File: src/rtl/cacheline_adapter.sv
// Cacheline-to-burst adapter: one 256-bit line request becomes four 64-bit beats, low word first.
// Optional watchdog guarded by CACHELINE_ADAPTER_TIMEOUT_EN.
module cacheline_adapter #(
   parameter int unsigned LINE_W         = 256,
   parameter int unsigned BEAT_W         = 64,
   parameter int unsigned TIMEOUT_CYCLES = 1024
) (
   input  logic              clk,
   input  logic              rst,
   input  logic [31:0]       line_address,
   input  logic [LINE_W-1:0] line_wdata,
   input  logic              line_read,
   input  logic              line_write,
   output logic [LINE_W-1:0] line_rdata,
   output logic              line_resp,
   output logic [31:0]       burst_address,
   output logic [BEAT_W-1:0] burst_wdata,
   output logic              burst_read,
   output logic              burst_write,
   input  logic [BEAT_W-1:0] burst_rdata,
   input  logic              burst_resp,
   output logic              timeout_err
);

   localparam int unsigned      BEATS     = LINE_W / BEAT_W;
   localparam int unsigned      CNT_W     = $clog2(BEATS);
   localparam logic [31:0]      ADDR_MASK = ~(32'(LINE_W / 8) - 32'd1);
   localparam logic [CNT_W-1:0] LAST     = CNT_W'(BEATS - 1);

   typedef enum logic [1:0] {IDLE, READ, WRITE, RESP} state_t;

   state_t            state, state_next;
   logic [CNT_W-1:0]  cnt;
   logic [LINE_W-1:0] wline;
   logic              beat;
   logic              start;
   logic              wd_expire;

   always_ff @(posedge clk) begin
      if (rst) state <= IDLE;
      else     state <= state_next;
   end

   always_comb begin
      state_next  = state;
      burst_read  = 1'b0;
      burst_write = 1'b0;
      line_resp   = 1'b0;
      beat        = 1'b0;
      start       = 1'b0;
      unique case (state)
         IDLE: begin
            start = line_write | line_read;
            if (line_write)     state_next = WRITE;
            else if (line_read) state_next = READ;
         end
         READ: begin
            burst_read = 1'b1;
            beat       = burst_resp;
            if ((burst_resp && cnt == LAST) || wd_expire) state_next = RESP;
         end
         WRITE: begin
            burst_write = 1'b1;
            beat        = burst_resp;
            if ((burst_resp && cnt == LAST) || wd_expire) state_next = RESP;
         end
         RESP: begin
            line_resp  = 1'b1;
            state_next = IDLE;
         end
         default: state_next = IDLE;
      endcase
   end

   // Write beat is a slice of the latched line, so no line_* input reaches the burst side combinationally.
   assign burst_wdata = wline[32'(cnt) * BEAT_W +: BEAT_W];

   always_ff @(posedge clk) begin
      if (rst) begin
         cnt           <= '0;
         burst_address <= '0;
         wline         <= '0;
         line_rdata    <= '0;
      end else if (start) begin
         cnt           <= '0;
         burst_address <= line_address & ADDR_MASK;
         if (line_write) wline <= line_wdata;
      end else if (beat) begin
         cnt <= cnt + 1'b1;
         if (state == READ) line_rdata[32'(cnt) * BEAT_W +: BEAT_W] <= burst_rdata;
      end
   end

`ifdef CACHELINE_ADAPTER_TIMEOUT_EN
   localparam int unsigned WD_W = $clog2(TIMEOUT_CYCLES + 1);

   logic [WD_W-1:0] wd_cnt;
   logic            wd_err;

   // Fires in the last silent cycle so the flag and RESP appear together TIMEOUT_CYCLES+1 cycles after the strobe.
   assign wd_expire = (state == READ || state == WRITE) && !burst_resp &&
                      (wd_cnt == WD_W'(TIMEOUT_CYCLES - 1));

   always_ff @(posedge clk) begin
      if (rst) begin
         wd_cnt <= '0;
         wd_err <= 1'b0;
      end else begin
         if (state == IDLE || state == RESP || burst_resp) wd_cnt <= '0;
         else                                              wd_cnt <= wd_cnt + 1'b1;
         if (wd_expire) wd_err <= 1'b1;
      end
   end

   assign timeout_err = wd_err;
`else
   assign wd_expire   = 1'b0;
   assign timeout_err = 1'b0;
`endif

endmodule

File: config.mk
export PLATFORM = asap7
export DESIGN_NAME = cacheline_adapter
export DESIGN_NICKNAME = d
export VERILOG_FILES = /design/src/rtl/cacheline_adapter.sv
export SDC_FILE = /design/constraint.sdc
export NUM_CORES = 1
export LEC_CHECK = 0
export ABC_AREA = 0
export BUFFER_PORTS_ARGS = -buffer_cell BUFx2_ASAP7_75t_R
export CAP_MARGIN = 20
export CORE_ASPECT_RATIO = 1.25
export CORE_MARGIN = 0.5
export CORE_UTILIZATION = 41
export CORNER = TC
export DETAILED_ROUTE_END_ITERATION = 16
export PLACE_DENSITY_LB_ADDON = 0.3
export SLEW_MARGIN = 20
export SYNTH_ARGS = -nofsm -noshare
export SYNTH_HDL_FRONTEND = slang
export SYNTH_SLANG_ARGS = --single-unit
export TNS_END_PERCENT = 100
File: constraint.sdc
# times in ps, capacitances in fF
create_clock -name clk -period 610 [get_ports clk]
set_input_delay 91.5 -clock clk [delete_from_list [all_inputs] [get_ports clk]]
set_output_delay 91.5 -clock clk [all_outputs]
set_load 0.5 [all_outputs]
==> results.tsv, run 1 <==
metric	value	unit
path_max_fanout	112	
crit_type	reg2out	
synth_largest_area_cell	DFFHQNx1	
seq_power_share	51.0	%
hold_class	in2reg	
synth_xor_area_share	0.09174	%
synth_cell_type_count	26	
synth.top_cell.area_share	45.29	%
finalSetupViolCount	0	
nets	3587	
combPwrFrac	14.7	%
p_int	1.698	mW
clockRootBuffer	BUFx8	
synth.area.top_cells	DFFHQNx1 (45%), OA211x2 (12%), OAI21x1 (8.6%), NAND2x1 (7.1%), AO21x1 (6.5%)	
ys_ff_latch	543	
worstReg2RegEnd	wline[69]	
grt_overflow	0	
place.gp.congestion	0.5799	
grt_pass1_wl	13360	um
clk_pin_slew	20	ps
rsz0062_at_grt	no	
initial_core_util	41.46	%
dr_wl_m4	1478	um
power_density	5614	nW/um^2
status	completed	
place_inst	3498	
core_area	843.3	um^2
synth_simple_gate_area_share	15.80	%
drc	0	
ir_drop	2.911	mV
die_x	27.12	um
min_to	wline[84]	
synthArstFlopShare	0	%
skew	9.022	ps
cts_sinks	543	
place.port_buffers	701	
drive_above_1_share	35.67	%
post_cts_resized	0	
drt_wl_total	9164	um
yosysMostFrequentCell	DFFHQNx1	
finalNonFillerCells	3553	
vias	26090	
fin_util	47.97	%
cp-start-kind	flop	
crit_buf_inv	2	
clkPwrFrac	34.3	%
num_antenna_cells	0	
numCtsBuffers	28	
die_h	33.65	um
worst_pin_slew	241.5	ps
ant_nets	0	
p_switching	0.5727	mW
fmaxAchievable	1.817	GHz
die_area	912.5	um^2
drt_iter0_drc	725	
wl_m3	3880	um
hold_viol	0	
io_pins	713	
drtPass1Iterations	4	
period_share	90.22	%
hold_start	line_wdata[84]	
fin_crit	550.3	ps
slew_headroom	24.53	%
synth_commonest_cells	DFFHQNx1 (543), INVx1 (415), OA211x2 (348)	
total_power	2.271	mW
hold_buffers	0	
hold_depth	2	
cts_buffer_depth	3	
crit_family	flip-flops	
rr_worst_depth	6	
cts_setup_buffers	0	
syn_area_per_cell	0.1294	um^2
regToRegStartpoint	state[1]	
grt_max_degree	121	
grt_pass1_vias	22910	
hold_slack	14.82	ps
grt.total_usage	11.48	%
netlist_instances	2701	
crit_arrival	459	ps
cp.required	519	ps
ys_warn_count	1	
maxCapViolations	0	
end_kind	output pin	
synthAdderAreaFrac	0	%
fin_setup_tns	0	ps
r2r_setup_slack	190	ps
critical-path-max-stage-delay	111	ps
vias_per_cell	7.343	
fillCellCount	4265	
cp_slowest_cell	DFFHQNx3	
cts.htree.levels	1	
wl_m2	3405	um
wire_per_inst	2.579	um
synth_compound_area_share	26.73	%
finalMaxSlewViolations	0	
core.rowCount	120	
synth_ff_type	DFFHQNx1	
cts_tree	done	
yosysSeqAreaShare	45.29	%
synth_comb_area_leader	compound AO/OA/AOI/OAI gates	
clk_latency	100	ps
p_leak	380.1	nW
sw_frac_of_total	25.22	%
syn_to_final_growth	15.69	%
dpl.hpwl	6394	um
netlist_area	349.6	um^2
cp_cell_sequence	BUFx10 > OA211x2 > AO21x1 > BUFx2	
==> flip-flops by register name, summed over array words and instances, names as in the netlist <==
name           count
line_rdata       256
wline            256
burst_address     27
cnt                2
state              2
==> worst max-delay path by stage <==
stage | startpoint | end | slack (ps) | cells after the start
final | cnt[0] | burst_wdata[56] | 60 | 4
after CTS | cnt[1] | burst_wdata[35] | 92 | 5
after detailed placement | line_write | wline[77] | 180 | 6
after global placement | line_write | wline[75] | 184 | 6
after global routing | cnt[0] | burst_wdata[56] | 50 | 4
after floorplan | cnt[0] | burst_wdata[27] | 312 | 6
==> power groups by stage <==
| stage | combinational [mW] | sequential (mW) | clock, mW |
|---|---|---|---|
| 4_1_cts | 0.333 | 1.16 | 0.785 |
| 3_5_place_dp | 0.331 | 1.20 | 0 |
| 2_1_floorplan | 0.268 | 1.19 | 0 |
| 3_3_place_gp | 0.330 | 1.20 | 0 |
| 5_1_grt | 0.351 | 1.16 | 0.816 |
| 6_report | 0.334 | 1.16 | 0.778 |
==> logic make-up (layout without fill, tap and decap cells) <==
group / Yosys count / in the layout
XOR/XNOR: 2 / 2
flip-flops: 543 / 543
AO/OA/AOI/OAI: 866 / 866
AND/OR/NAND/NOR: 622 / 622
other: 1 / 6
buffers and inverters: 667 / 1213
==> layer usage <==
layer,track usage [%],up-vias,share of wire [%]
M1,-,10010,-
M2,27.12,13890,37
M3,20.16,1804,42
M4,6.575,388,16
M5,3.180,4,4.4
M6,0,0,0
M7,0,-,0
==> cells in the final DEF, fill, tap and decap left out, types with 28 or more instances in the layout <==
master	instances
AO21x1	258
BUFx16f	28
BUFx2	701
DFFHQNx1	541
INVx1	414
NAND2x1	284
NOR2x1	65
OA211x2	348
OAI21x1	257
OR3x1	257
==> area by class of cell <==
type / instances / area [um^2] / share of cell area, %
Clock buffer: 43 / 11.40 / 2.819
Multi-Input combinational cell: 1490 / 149.0 / 36.84
Timing Repair Buffer: 743 / 56.76 / 14.03
Clock inverter: 9 / 1.531 / 0.3785
Tap cell: 301 / 8.777 / 2.170
Tie cell: 6 / 0.2624 / 0.06488
Inverter: 418 / 18.37 / 4.542
Sequential cell: 543 / 158.4 / 39.16
==> stage by stage <==
stage	area [um^2]	setup slack [ps]
2_1_floorplan	349.9	311.7
3_3_place_gp	390.5	183.8
3_5_place_dp	390.5	179.5
4_1_cts	403.4	92.16
5_1_grt	404.5	49.78
6_report	404.5	59.66
No activity file was read; power rests on OpenSTA's default activity.
==> run 2, diff against run 1 <==
PLACE_DENSITY_LB_ADDON = 0.05   (was 0.3)
==> results.tsv, run 2 (synthesis results as in run 1) <==
metric	value	unit
dpl.hpwl	6423	um
place_inst	3499	
cts_tree	done	
syn_to_final_growth	16.27	%
hold_viol	0	
worst_pin_slew	270.8	ps
postLayoutSetupSlackWorst	52.02	ps
top_regs	line_rdata x256, wline x256, burst_address x27	
grt_pass1_vias	23880	
nets	3590	
finalSetupViolCount	0	
grt.total_usage	11.77	%
finalMaxSlewViolations	0	
cts.htree.levels	1	
drt_iter0_drc	604	
wl_m2	3586	um
maxCapViolations	0	
total_power	2.362	mW
ant_nets	0	
fmaxAchievable	1.792	GHz
crit_type	reg2out	
layout_commonest_cell	BUFx2	
power_density	5809	nW/um^2
rsz0062_at_grt	no	
die_h	33.65	um
cts_setup_buffers	0	
grt_max_degree	125	
grt_overflow	0	
die_area	912.5	um^2
cts_buffer_depth	3	
drc	0	
drive_above_1_share	35.77	%
cp-start-kind	flop	
numCtsBuffers	30	
hold_class	in2reg	
io_pins	713	
core_area	843.3	um^2
initial_core_util	41.46	%
skew	10.52	ps
hold_buffers	0	
place.gp.congestion	0.5772	
clockRootBuffer	BUFx8	
drtPass1Iterations	4	
finalNonFillerCells	3558	
num_antenna_cells	0	
status	completed	
wl_m3	3963	um
fillCellCount	4424	
wire_per_inst	2.634	um
p_leak	382.7	nW
crit_arrival	466	ps
core.rowCount	120	
final_cell_mix	BUFx2 (701), DFFHQNx1 (541), INVx1 (414)	
vias_per_cell	7.384	
path_max_fanout	81	
vias	26270	
dr_wl_m4	1279	um
drt_wl_total	9370	um
grt_pass1_wl	13760	um
place.port_buffers	701	
ir_drop	3.088	mV
clk_pin_slew	20	ps
dpl_worst_slack	195.3	ps
fin_crit	558.0	ps
clk_latency	103	ps
die_x	27.12	um
end_kind	output pin	
period_share	91.47	%
fin_setup_tns	0	ps
slew_headroom	15.39	%
cts_sinks	543	
cp.required	519	ps
post_cts_resized	0	
## run 2: final timing paths
check                        from               to  slack (ps)  cells after the start
hold / removal     line_wdata[24]        wline[24]          15                      2
setup reg to reg         state[1]  line_rdata[237]         176                      4
hold reg to reg   line_rdata[177]  line_rdata[177]          63                      2
setup / recovery           cnt[0]  burst_wdata[39]          52                      4
## run 2: report_power, final
| group | switching (mW) | internal (mW) | total [mW] |
|---|---|---|---|
| clock | 0.393 | 0.471 | 0.864 |
| sequential | 0.0333 | 1.13 | 1.16 |
| combinational | 0.164 | 0.173 | 0.337 |
| total | 0.590 | 1.77 | 2.36 |
## run 2: layer usage
layer,global-route usage [%],share of wire [%]
M3,20.75,42
M6,0,0
M5,4.261,5.8
M2,27.74,38
M4,5.688,14
M7,0,0
## run 2: stage by stage
| step | hold slack (ps) | util (%) | cell area (um^2) |
|---|---|---|---|
| 3_3_place_gp | 62.78 | 46.33 | 390.7 |
| 4_1_cts | 3.241 | 48.08 | 405.4 |
| 2_1_floorplan | 61.35 | - | 349.9 |
| 6_report | 15.07 | 48.21 | 406.5 |
| 3_5_place_dp | 62.53 | 46.33 | 390.7 |
| 5_1_grt | 6.454 | 48.21 | 406.5 |
## run 2: final cells by class
cell class                      instances  area (um^2)  area share [%]
Tap cell                              301        8.777           2.159
Timing Repair Buffer                  744        57.02           14.03
Sequential cell                       543        158.4           38.96
Multi-Input combinational cell       1490        149.0           36.65
Clock inverter                         12        1.575          0.3873
Inverter                              418        18.37           4.519
Clock buffer                           44        13.12           3.228
Tie cell                                6       0.2624         0.06456
## run 2: worst max-delay path, stage by stage, from the launching register on
cell and delay [ps]:
DFFHQNx3 117, BUFx6f 54, OA211x2 74, AO21x1 26
BUFx2 21
